## src/rtl/key_event_if.sv

```systemverilog
// Key event bundle between a per-key debouncer/driver (master) and the gesture decoder (slave).
interface key_event_if;
    logic key_state;
    logic evt_single;
    logic evt_double;
    logic evt_long;
    logic evt_repeat;
    logic key_busy;

    modport master (
        output key_state,
        input  evt_single,
        input  evt_double,
        input  evt_long,
        input  evt_repeat,
        input  key_busy
    );

    modport slave (
        input  key_state,
        output evt_single,
        output evt_double,
        output evt_long,
        output evt_repeat,
        output key_busy
    );
endinterface

```

## src/rtl/key_event_decoder.sv

```systemverilog
// Classifies a debounced key level into single/double/long press pulses.
// Optional macro KEY_REPEAT_EN adds auto-repeat pulses while a long press is held.
//
// state     | meaning
// IDLE      | key released, waiting for a new press
// PRESS1    | first press held, timing toward a long press
// WAIT_GAP  | first press released, waiting for a second press
// WAIT_REL  | double press reported, waiting for release
// LONG_HOLD | long press reported, waiting for release (repeats if enabled)
module key_event_decoder #(
    parameter logic [24:0] LONG_CNT   = 25'd27_000_000,
    parameter logic [24:0] GAP_CNT    = 25'd8_100_000,
    parameter logic [24:0] REPEAT_CNT = 25'd5_400_000
) (
    input logic        sys_clk,
    input logic        rst_in,
    key_event_if.slave kev
);

    typedef enum logic [2:0] {
        IDLE,
        PRESS1,
        WAIT_GAP,
        WAIT_REL,
        LONG_HOLD
    } state_t;

    state_t      state;
    state_t      state_nx;
    logic [24:0] cnt;
    logic [24:0] cnt_nx;
    logic [24:0] cnt_tc;
    logic        cnt_done;
    logic        key_prev;
    logic        key_rise;

    logic        single_q, double_q, long_q, busy_q;
    logic        single_nx, double_nx, long_nx;

    assign key_rise = kev.key_state & ~key_prev;

    // One shared counter; its terminal value depends on which interval is being timed.
    always_comb begin
        cnt_tc = '0;
        case (state)
            PRESS1:    cnt_tc = LONG_CNT - 25'd1;
            WAIT_GAP:  cnt_tc = GAP_CNT - 25'd1;
            LONG_HOLD: cnt_tc = REPEAT_CNT - 25'd1;
            default:   cnt_tc = '0;
        endcase
    end

    assign cnt_done = (cnt == cnt_tc);

`ifdef KEY_REPEAT_EN
    logic repeat_q;
    logic repeat_nx;
`endif

    always_comb begin
        state_nx  = state;
        cnt_nx    = cnt;
        single_nx = 1'b0;
        double_nx = 1'b0;
        long_nx   = 1'b0;
`ifdef KEY_REPEAT_EN
        repeat_nx = 1'b0;
`endif
        case (state)
            IDLE: begin
                if (key_rise) state_nx = PRESS1;
            end
            PRESS1: begin
                if (!kev.key_state) begin
                    state_nx = WAIT_GAP;
                end else if (cnt_done) begin
                    long_nx  = 1'b1;
                    state_nx = LONG_HOLD;
                end else begin
                    cnt_nx = cnt + 25'd1;
                end
            end
            WAIT_GAP: begin
                if (kev.key_state) begin
                    double_nx = 1'b1;
                    state_nx  = WAIT_REL;
                end else if (cnt_done) begin
                    single_nx = 1'b1;
                    state_nx  = IDLE;
                end else begin
                    cnt_nx = cnt + 25'd1;
                end
            end
            WAIT_REL: begin
                if (!kev.key_state) state_nx = IDLE;
            end
            LONG_HOLD: begin
                if (!kev.key_state) begin
                    state_nx = IDLE;
`ifdef KEY_REPEAT_EN
                end else if (cnt_done) begin
                    repeat_nx = 1'b1;
                    cnt_nx    = '0;
                end else begin
                    cnt_nx = cnt + 25'd1;
`endif
                end
            end
            default: state_nx = IDLE;
        endcase
        if (state_nx != state) cnt_nx = '0;
    end

    always_ff @(posedge sys_clk or posedge rst_in) begin
        if (rst_in) begin
            state    <= IDLE;
            cnt      <= '0;
            key_prev <= 1'b1;
            single_q <= 1'b0;
            double_q <= 1'b0;
            long_q   <= 1'b0;
            busy_q   <= 1'b0;
        end else begin
            state    <= state_nx;
            cnt      <= cnt_nx;
            key_prev <= kev.key_state;
            single_q <= single_nx;
            double_q <= double_nx;
            long_q   <= long_nx;
            busy_q   <= (state_nx != IDLE);
        end
    end

`ifdef KEY_REPEAT_EN
    always_ff @(posedge sys_clk or posedge rst_in) begin
        if (rst_in) repeat_q <= 1'b0;
        else        repeat_q <= repeat_nx;
    end
    assign kev.evt_repeat = repeat_q;
`else
    assign kev.evt_repeat = 1'b0;
`endif

    assign kev.evt_single = single_q;
    assign kev.evt_double = double_q;
    assign kev.evt_long   = long_q;
    assign kev.key_busy   = busy_q;

endmodule

```

## src/flat_wrapper.sv

```systemverilog
// flat-port wrapper written by rule: the top's interface ports become plain ports
module key_event_decoder_flat 
#(
    parameter logic [24:0] LONG_CNT   = 25'd27_000_000,
    parameter logic [24:0] GAP_CNT    = 25'd8_100_000,
    parameter logic [24:0] REPEAT_CNT = 25'd5_400_000
)
  (sys_clk, rst_in, kev_key_state, kev_evt_single, kev_evt_double, kev_evt_long, kev_evt_repeat, kev_key_busy);
  key_event_if kev_i ();
  input logic sys_clk;
  input logic rst_in;
  input wire logic [$bits(kev_i.key_state)-1:0] kev_key_state;
  output wire logic [$bits(kev_i.evt_single)-1:0] kev_evt_single;
  output wire logic [$bits(kev_i.evt_double)-1:0] kev_evt_double;
  output wire logic [$bits(kev_i.evt_long)-1:0] kev_evt_long;
  output wire logic [$bits(kev_i.evt_repeat)-1:0] kev_evt_repeat;
  output wire logic [$bits(kev_i.key_busy)-1:0] kev_key_busy;
  assign kev_i.key_state = kev_key_state;
  assign kev_evt_single = kev_i.evt_single;
  assign kev_evt_double = kev_i.evt_double;
  assign kev_evt_long = kev_i.evt_long;
  assign kev_evt_repeat = kev_i.evt_repeat;
  assign kev_key_busy = kev_i.key_busy;
  key_event_decoder #(.LONG_CNT(LONG_CNT), .GAP_CNT(GAP_CNT), .REPEAT_CNT(REPEAT_CNT)) u_core (.sys_clk(sys_clk), .rst_in(rst_in), .kev(kev_i));
endmodule
```

## config.mk

```make
export PLATFORM = ihp-sg13g2
export DESIGN_NAME = key_event_decoder_flat
export DESIGN_NICKNAME = d
export VERILOG_FILES = /design/src/rtl/key_event_if.sv /design/src/rtl/key_event_decoder.sv /design/src/flat_wrapper.sv
export SDC_FILE = /design/constraint.sdc
export NUM_CORES = 1
export LEC_CHECK = 0
export CELL_PAD_IN_SITES_DETAIL_PLACEMENT = 0
export CELL_PAD_IN_SITES_GLOBAL_PLACEMENT = 1
export CORE_MARGIN = 18
export CORE_UTILIZATION = 25
export CTS_CLUSTER_SIZE = 8
export DETAILED_ROUTE_END_ITERATION = 16
export DONT_BUFFER_PORTS = 1
export PLACE_DENSITY_LB_ADDON = 0.1
export SETUP_SLACK_MARGIN = 0.3
export SKIP_LAST_GASP = 1
export SLEW_MARGIN = 40
export SYNTH_ARGS = -nofsm -noshare
export SYNTH_HDL_FRONTEND = slang
export SYNTH_SLANG_ARGS = --single-unit
```

## constraint.sdc

```tcl
create_clock -name sys_clk -period 1.9 [get_ports sys_clk]
set_input_delay 0.095 -clock sys_clk [delete_from_list [all_inputs] [get_ports sys_clk]]
set_output_delay 0.095 -clock sys_clk [all_outputs]
set_load 0.05 [all_outputs]
```

==> qor.yml, run 1 <==
die:
  die_area_um2: 24300
  die_w_um: 155.9
  tap-cell-count: 0
  pin_count: 8
  die_h_um: 155.9
  core_area_um2: 14010
  fp-row-count: 31
  initial_utilization_pct: 25.65
critical_path:
  critPathRequiredTime_ps: 2010
  crit_start: "u_core.cnt[1]$_DFFE_PP0P_"
  worstPathMaxFanout: 4
  reg2reg_slack_ps: 390
  r2r-start: "u_core.cnt[1]$_DFFE_PP0P_"
  crit_arrival_ps: 1620
  end_kind: "flip-flop"
  worst-setup-path-type: "reg2reg"
  start_kind: "flip-flop"
timing:
  timing.final.crit_share_pct: 79.43
  setup_viol: 0
  drv_slew: 0
  fmax_ghz: 0.6626
  relSlewSlack_pct: 87.31
  finalHoldViolations: 0
  tns_ps: 0
  drv_fanout: 0
  rsz0062_at_grt: "no"
  worst_pin_slew_ps: 318.2
  min_period_ps: 1509
  skew_ps: 6.472
layout:
  insertedDiodeCount: 0
  final_common_cell: "dfrbpq_1"
  layout-drive-gt1-share_pct: 19.35
  syn_to_final_growth_pct: 9.192
  nFillCells: 964
  mostFrequentLayoutCells: "30 x dfrbpq_1, 21 x nor3_2, 20 x buf_1"
  fin_area_um2: 3923
  finalNetCount: 246
global_routing:
  grt_max_degree: 9
  grt_overflow_total: 0
  antenna_found_initial: 0
  grt_use_total_pct: 4.098
  grt_pass1_vias: 1666
  grt_pass1_wl_um: 10700
route:
  detail_route.drc_violations: 0
  wl_metal4_um: 57
  ant_nets: 0
  drt_iter0_markers: 99
  routedWlPerCell_um: 26.87
  metal3WireLength_um: 3059
  vias: 1565
  routed_wirelength_um: 6664
  viasPerCell: 6.310
  wirelength_metal2_um: 3546
  firstDrtPassIters: 4
cts:
  cts_buffers: 9
  cts_root_buf: "buf_4"
  cts_tree: "done"
  clock-sinks: 33
  cts_max_path_buffers: 2
  worstSkewPairLatency_ps: 230
  path_clk_slew_ps: 40
  cts_max_level: 3
synthesis:
  muxShareOfSynthArea_pct: 1.010
  synth_compound_gate_area_share_pct: 5.501
  syn-mean-instance-area_um2: 17.03
  yosys_warnings: 1
  ys_seq_elements: 33
  yosys.area_share.simple_pct: 31.92
  synth_comb_area_leader: "simple AND/OR/NAND/NOR gates"
  seq_area_frac_synth_pct: 45.00
  synthFlopType: "dfrbpq_1"
  syn_nets: 214
  syn-instance-count: 211
  synth-xor-area-share_pct: 10.51
  synth.distinct_cells: 28
  synthesis.area_um2: 3593
placement:
  numPortBuffers: 0
  dpl_cell_area_um2: 3594
  dp_hpwl_um: 4936
  gp_congestion: 0.4448
job:
  maxCapViolations: 0
pwr:
  peakVddDrop_mv: 3.481
  leakage_nw: 640.4
  power_per_cell_area_nw_per_um2: 480.6
min_path:
  hp-start: "kev_key_state"
  hold_class: "in2reg"
run_status:
  status: "completed"
==> where the power goes <==
group	internal (mW)	switching [mW]	total, mW
logic	0.175	0.262	0.438
registers	1.02	0.0628	1.08
clock network	0.184	0.184	0.369
total	1.38	0.509	1.89
==> registers in the layout, indices dropped and copies added, names as in the netlist <==
| signal | cells |
|---|---|
| u_core.cnt | 25 |
| u_core.state | 3 |
| u_core.kev.evt_double | 1 |
| u_core.kev.evt_long | 1 |
| u_core.kev.evt_single | 1 |
| u_core.kev.key_busy | 1 |
| u_core.key_prev | 1 |
==> through the flow <==
step / hold WS [ps] / worst slack [ps] / cells / total power [mW] / utilization (%)
5_1_grt: 11.88 / 300.8 / 248 / 1.984 / 28.01
3_5_place_dp: 232.3 / 132.8 / 220 / 1.482 / 25.66
2_1_floorplan: 197.6 / 356.0 / 211 / 1.447 / -
6_report: 18.19 / 390.8 / 248 / 1.885 / 28.01
3_3_place_gp: 235.6 / 126.5 / 220 / 1.486 / 25.66
4_1_cts: 7.718 / 335.2 / 243 / 1.880 / 27.59
==> path summary, 6_finish.rpt <==
path | endpoint | cells after the start
worst max register to register | u_core.kev.evt_single$_DFF_PP0_ | 7
min in group asynchronous | u_core.cnt[24]$_DFFE_PP0P_ | 1
max in group asynchronous | u_core.cnt[10]$_DFFE_PP0P_ | 3
worst max-delay path | u_core.kev.evt_single$_DFF_PP0_ | 7
worst min register to register | u_core.kev.evt_single$_DFF_PP0_ | 1
worst min-delay path | u_core.state[1]$_DFF_PP0_ | 3
==> critical path: stages, from the launching register on <==
cell,delay (ps)
dfrbpq_1,220
and4_1,210
nand4_1,130
a221oi_1,190
nand4_1,180
buf_2,140
nor3_2,140
and4_1,190
==> area by class of cell <==
class | instances | area [um^2] | area share (%)
multi-input cells | 157 | 1782 | 45.42
flip-flops and latches | 33 | 1622 | 41.35
repair buffers | 32 | 292.1 | 7.447
clock buffers | 9 | 130.6 | 3.330
inverters | 9 | 50.80 | 1.295
clock inverters | 7 | 38.10 | 0.9713
tie cells | 1 | 7.258 | 0.1850
==> what timing repair did <==
| item | 4_1_cts | 5_1_grt |
|---|---|---|
| setup buffers | 6 | 5 |
| setup endpoints to repair | 25 | 25 |
| endpoints found under the hold margin | 1 | 0 |
| pin swaps | 3 | 3 |
| hold buffers | 1 | 0 |
| gates resized for setup | 4 | 8 |
==> per-layer routing <==
metal | track usage, % | vias up | part of all wire, %
Metal1 | - | 832 | -
Metal2 | 10.29 | 713 | 53
Metal3 | 6.527 | 18 | 46
Metal4 | 0 | 2 | 0.86
Metal5 | 0 | - | 0
==> cells by family (layout without fill, tap and decap cells) <==
logic type	Yosys count	count (layout)
xor+xnor	26	26
compound gates	20	20
flops	33	33
buf+inv	20	57
mux	2	2
other cells	1	1
simple gates	109	109
==> cells in the mapped netlist (all sizes together), types with 6 or more instances <==
cell type	count	share of area, %
buf	11	4.5
a21oi	8	2.0
nor3	34	13
nor2	14	2.8
nand3	8	2.0
dfrbpq	33	45
nand2	17	3.4
nand2b	6	1.5
o21ai	6	1.5
xor2	13	5.3
inv	9	1.4
nor4	8	2.7
nand4	7	2.1
xnor2	13	5.3
Power figures use the tool's default switching activity.
==> run 2, diff against run 1 <==
==> constraint.sdc (replaced) <==
create_clock -name sys_clk -period 1.5 [get_ports sys_clk]
set_input_delay 0.075 -clock sys_clk [delete_from_list [all_inputs] [get_ports sys_clk]]
set_output_delay 0.075 -clock sys_clk [all_outputs]
set_load 0.05 [all_outputs]
==> run 2 against run 1 <==
Power rose by 33%. Critical path depth rose by 1. Sequential power rose by 25%. Global-route usage rose by 0.24 points. Design area rose by 6.6%. Clock power rose by 27%. Combinational power rose by 57%. Clock skew rose by 3.4 ps.
==> qor.yml, run 2 (synthesis gave the netlist of run 1 again) <==
run_status:
  status: "completed"
route:
  wl_metal4_um: 90  # +58%
  routed_wirelength_um: 6997  # +5.0%
  viasPerCell: 6.108  # -3.2%
  vias: 1637  # +4.6%
  routedWlPerCell_um: 26.11  # -2.8%
  firstDrtPassIters: 4  # unchanged
  wirelength_metal2_um: 3706  # +4.5%
  ant_nets: 0  # unchanged
  metal3WireLength_um: 3200  # +4.6%
  drt_iter0_markers: 89  # -10%
  detail_route.drc_violations: 0  # unchanged
placement:
  dpl_cell_area_um2: 3912  # +8.8%
  numPortBuffers: 0  # unchanged
  dp_cells: 250  # +14%
  gp_congestion: 0.4367  # -1.8%
  dp_hpwl_um: 5406  # +9.5%
  dp_slack_ps: -57.61  # -190.4 ps
layout:
  stdcell_count: 268  # +8.1%
  mostFrequentLayoutCells: "36 x buf_1, 31 x dfrbpq_1, 26 x nor3_2"
  multi_input_area_um2: 1804  # +1.2%
  fin_area_um2: 4182  # +6.6%
  fin_util_pct: 29.86  # +1.9 points
  regMostFlops: "u_core.cnt"
  regArea_um2: 1620  # -0.11%
  finalNetCount: 266  # +8.1%
  layout-drive-gt1-share_pct: 20.15  # +0.79 points
  final_common_cell: "buf_1"
  syn_to_final_growth_pct: 16.41
  insertedDiodeCount: 0  # unchanged
  nFillCells: 979  # +1.6%
  reg_top3: "u_core.cnt x25, u_core.state x3"
  largest_reg_flops: 25  # unchanged
job:
  maxCapViolations: 0  # unchanged
die:
  tap-cell-count: 0  # unchanged
  pin_count: 8  # unchanged
  die_area_um2: 24300  # unchanged
  fp-row-count: 31  # unchanged
  core_area_um2: 14010  # unchanged
  initial_utilization_pct: 25.65  # unchanged
  die_h_um: 155.9  # unchanged
  die_w_um: 155.9  # unchanged
pwr:
  peakVddDrop_mv: 4.812  # +38%
  total_power_mw: 2.506  # +33%
  leakage_nw: 623.1  # -2.7%
  power_per_cell_area_nw_per_um2: 599.1  # +25%
timing:
  worst_hold_slack_ps: 74.97  # +56.77 ps
  rsz0062_at_grt: "yes"
  drv_slew: 0  # unchanged
  setup_viol: 0  # unchanged
  relSlewSlack_pct: 89.97  # +2.7 points
  tns_ps: 0  # unchanged
  worst_pin_slew_ps: 251.6  # -66.56 ps
  fin_ws_ps: 9.745  # -381.1 ps
  finalHoldViolations: 0  # unchanged
  drv_fanout: 0  # unchanged
  min_period_ps: 1490  # -18.90 ps
  timing.final.crit_share_pct: 99.35  # +20 points
  fmax_ghz: 0.6710  # +1.3%
  skew_ps: 9.841  # +3.369 ps
global_routing:
  grt_use_total_pct: 4.342  # +0.24 points
  grt_overflow_total: 0  # unchanged
  grt_pass1_wl_um: 11460  # +7.1%
  grt_max_degree: 9  # unchanged
  grt_pass1_vias: 1812  # +8.8%
  antenna_found_initial: 0  # unchanged
critical_path:
  end_kind: "flip-flop"
  critPathRequiredTime_ps: 1610  # -400 ps
  worstPathMaxFanout: 3  # -1
  crit_arrival_ps: 1600  # -20 ps
  worst-setup-path-type: "reg2reg"
  r2r-start: "u_core.cnt[1]$_DFFE_PP0P_"
  crit_start: "u_core.cnt[1]$_DFFE_PP0P_"
  start_kind: "flip-flop"
cts:
  cts_root_buf: "buf_4"
  cts_tree: "done"
  cts_max_level: 3  # unchanged
  cts_buffers: 9  # unchanged
  worstSkewPairLatency_ps: 230  # about the same
  path_clk_slew_ps: 40  # about the same
  cts_max_path_buffers: 2  # unchanged
  clock-sinks: 33  # unchanged
min_path:
  hold_class: "in2reg"
  hp-start: "kev_key_state"
-- run 2: changes by cell type in the layout (fill, tap and decap cells not counted), sizes merged --
cell	change
buf	+20
-- run 2: timing repair --
item | CTS | global route
setup endpoints to repair | 31 | 31
gates resized for setup | 7 | 5
hold buffers | 1 | 0
hold endpoints to repair | 2 | 0
setup buffers | 0 | 1
pin swaps | 3 | 3
-- run 2: area by class of cell --
cell class              instances  area share (%)
tie cells                       1          0.1735
repair buffers                 52           12.75
inverters                       9           1.171
clock buffers                   9           3.124
multi-input cells             157           43.12
clock inverters                 7          0.9111
flip-flops and latches         33           38.74
-- run 2: power breakdown --
group	switching, mW	total, mW	internal (mW)
sequential	0.0651	1.35	1.28
clock	0.234	0.468	0.234
combinational	0.376	0.688	0.313
-- run 2: worst paths after layout --
kind / endpoint / cells past startpoint / slack, ps
min reg2reg: u_core.cnt[6]$_DFFE_PP0P_ / 2 / 370
min in group asynchronous: u_core.kev.key_busy$_DFF_PP0_ / 1 / 190
max in group asynchronous: u_core.cnt[5]$_DFFE_PP0P_ / 3 / 900
max reg2reg: u_core.state[1]$_DFF_PP0_ / 8 / 10
max: u_core.state[1]$_DFF_PP0_ / 8 / 10
min: u_core.state[1]$_DFF_PP0_ / 3 / 70
-- run 2: per-layer routing --
layer,vias up,track usage (%),part of all wire [%]
Metal5,-,0,0
Metal4,0,0,1.3
Metal3,22,7.241,46
Metal2,742,10.48,53
Metal1,873,-,-
-- run 2: worst max-delay path, cell delays in order (launching register included) --
cell      delay, ps
dfrbpq_1        190
and4_2          210
nand4_1         140
a221oi_1        190
nand4_1         170
buf_1           140
nor3_2          130
buf_1           120
o21ai_1          70
==> run 3, diff against run 2 <==
==> constraint.sdc (replaced) <==
create_clock -name sys_clk -period 1.65 [get_ports sys_clk]
set_input_delay 0.0825 -clock sys_clk [delete_from_list [all_inputs] [get_ports sys_clk]]
set_output_delay 0.0825 -clock sys_clk [all_outputs]
set_load 0.05 [all_outputs]
==> run 3 against run 2 <==
Via count rose by 1.8%. Largest power group unchanged. Power fell by 8.7%. Highest routed layer unchanged. Global-route usage hardly changed. Worst setup slack gained 170 ps. First-iteration DRC count shrank 6.7%. Sequential power is 9% lower. Flip-flop and latch count did not move. Critical path depth unchanged. Core utilization hardly changed.
==> qor.yml, run 3 (synthesis gave the netlist of run 1 again) <==
run_status:
  status: "completed"
timing:
  timing.final.crit_share_pct: 88.93  # -10 points
  drv_slew: 0  # unchanged
  drv_fanout: 0  # unchanged
  tns_ps: 0  # unchanged
  worst_pin_slew_ps: 249.1  # -2.480 ps
  finalHoldViolations: 0  # unchanged
  fin_ws_ps: 182.6  # +172.9 ps
  min_period_ps: 1467  # -22.90 ps
  setup_viol: 0  # unchanged
  skew_ps: 6.220  # -3.621 ps
  relSlewSlack_pct: 90.06  # +0.099 points
  rsz0062_at_grt: "yes"
  fmax_ghz: 0.6815  # +1.6%
die:
  initial_utilization_pct: 25.65  # unchanged
  die_area_um2: 24300  # unchanged
  die_w_um: 155.9  # unchanged
  die_h_um: 155.9  # unchanged
  fp-row-count: 31  # unchanged
  core_area_um2: 14010  # unchanged
  tap-cell-count: 0  # unchanged
  pin_count: 8  # unchanged
layout:
  mostFrequentLayoutCells: "27 x buf_1, 27 x dfrbpq_1, 26 x nor3_2"
  finalNetCount: 257  # -3.4%
  fin_area_um2: 4179  # about the same
  fin_util_pct: 29.84  # about the same
  regMostFlops: "u_core.cnt"
  insertedDiodeCount: 0  # unchanged
  syn_to_final_growth_pct: 16.31  # about the same
  layout-drive-gt1-share_pct: 23.55  # +3.4 points
  stdcell_count: 259  # -3.4%
  reg_top3: "u_core.cnt x25, u_core.state x3"
  largest_reg_flops: 25  # unchanged
cts:
  cts_buffers: 9  # unchanged
  cts_max_level: 3  # unchanged
  path_clk_slew_ps: 40  # about the same
  worstSkewPairLatency_ps: 230  # about the same
  cts_tree: "done"
  cts_max_path_buffers: 2  # unchanged
  clock-sinks: 33  # unchanged
  cts_root_buf: "buf_4"
route:
  routed_wirelength_um: 7142  # +2.1%
  ant_nets: 0  # unchanged
  routedWlPerCell_um: 27.58  # +5.6%
  viasPerCell: 6.432  # +5.3%
  vias: 1666  # +1.8%
  wirelength_metal2_um: 3849  # +3.9%
  drt_iter0_markers: 83  # -6.7%
  firstDrtPassIters: 4  # unchanged
  wl_metal4_um: 234  # +160%
  metal3WireLength_um: 3058  # -4.4%
  detail_route.drc_violations: 0  # unchanged
global_routing:
  grt_use_total_pct: 4.388  # +0.045 points
  grt_pass1_wl_um: 11420  # -0.38%
  antenna_found_initial: 0  # unchanged
  grt_max_degree: 9  # unchanged
  grt_pass1_vias: 1726  # -4.7%
  grt_overflow_total: 0  # unchanged
critical_path:
  reg2reg_slack_ps: 180  # +170 ps
  end_kind: "flip-flop"
  r2r_end: "u_core.state[1]$_DFF_PP0_"
  critPathRequiredTime_ps: 1760  # +150 ps
  worst-setup-path-type: "reg2reg"
  start_kind: "flip-flop"
  r2r_cells: 8  # unchanged
  worstPathMaxFanout: 3  # unchanged
  crit_arrival_ps: 1580  # -20 ps
  r2r-start: "u_core.cnt[3]$_DFFE_PP0P_"
min_path:
  whs_endpoint: "u_core.state[1]$_DFF_PP0_"
  hold_class: "in2reg"
  min_path_cells: 3  # unchanged
  hp-start: "kev_key_state"
placement:
  dp_hpwl_um: 5320  # -1.6%
  dpl_cell_area_um2: 3703  # -5.3%
  dp_slack_ps: 1.047  # +58.65 ps
  numPortBuffers: 0  # unchanged
  gp_congestion: 0.4436  # +1.6%
  dp_cells: 230  # -8.0%
pwr:
  leakage_nw: 626.8  # +0.59%
  pwr-share-seq_pct: 53.8  # about the same
  p_sw_mw: 0.6180  # -8.4%
  swShare_pct: 27.03  # +0.11 points
  internal_power_mw: 1.668  # -8.9%
  clkPwrFrac_pct: 18.8  # about the same
  p_comb_share_pct: 27.4  # about the same
  power_per_cell_area_nw_per_um2: 547.2  # -8.7%
  peakVddDrop_mv: 5.501  # +14%
job:
  maxCapViolations: 0  # unchanged
-- run 3: cell count changes in the layout (fill, tap and decap cells not counted), moves of 2 or more --
cell	previous run	this run
a21oi_2	0	2
dfrbpq_1	31	27
a21oi_1	8	6
dfrbpq_2	2	6
buf_8	5	3
buf_2	7	9
buf_16	1	3
buf_4	11	9
buf_1	36	27
-- run 3: what timing repair did --
| item | CTS | global route |
|---|---|---|
| cloned | 0 | 0 |
| gates resized for setup | 26 | 4 |
| endpoints found under the setup margin | 31 | 31 |
| pin swaps | 12 | 10 |
| hold buffers | 1 | 0 |
| endpoints found under the hold margin | 1 | 0 |
| setup buffers | 10 | 2 |
-- run 3: worst max-delay path by stage --
stage,startpoint,endpoint
4_1_cts,u_core.cnt[3]$_DFFE_PP0P_,u_core.state[1]$_DFF_PP0_
6_report,u_core.cnt[3]$_DFFE_PP0P_,u_core.state[1]$_DFF_PP0_
3_3_place_gp,u_core.state[0]$_DFF_PP0_,u_core.cnt[23]$_DFFE_PP0P_
5_1_grt,u_core.cnt[0]$_DFFE_PP0P_,u_core.state[1]$_DFF_PP0_
3_5_place_dp,u_core.cnt[2]$_DFFE_PP0P_,u_core.cnt[23]$_DFFE_PP0P_
2_1_floorplan,u_core.state[1]$_DFF_PP0_,u_core.cnt[0]$_DFFE_PP0P_
-- run 3: metal layers --
| layer | share of wire (%) | GRT usage (%) | vias to the layer above |
|---|---|---|---|
| Metal5 | 0 | 0 | - |
| Metal4 | 3.3 | 0.01891 | 0 |
| Metal3 | 43 | 6.643 | 33 |
| Metal2 | 54 | 11.44 | 780 |
| Metal1 | - | - | 853 |
-- run 3: area by class of cell --
class,count,area (um^2)
Fill cell,962,9827
Multi-Input combinational cell,157,1823
Sequential cell,33,1628
Timing Repair Buffer,43,500.8
Clock buffer,9,130.6
Inverter,9,50.80
Clock inverter,7,38.10
Tie cell,1,7.258
-- run 3: worst max-delay path, cell delays in order, from the launching register on --
cell and delay [ps]:
dfrbpq_2 190, and4_1 190, nand4_1 180, a221oi_1 180
nand4_1 160, buf_2 130, nor3_2 140, buf_2 120
o21ai_1 60
-- run 3: stage by stage --
stage | hold WS (ps) | power (mW)
3_3_place_gp | 217.5 | 1.753
2_1_floorplan | 185.1 | 1.669
5_1_grt | 10.68 | 2.408
4_1_cts | 18.41 | 2.301
6_report | 32.27 | 2.287
3_5_place_dp | 229.3 | 1.754
-- run 3: power groups by stage --
stage	sequential [mW]	combinational, mW	clock [mW]
finish	1.23	0.626	0.429
global route	1.24	0.687	0.484
CTS	1.23	0.627	0.443
detailed placement	1.25	0.504	0
global placement	1.25	0.504	0
floorplan	1.23	0.436	0
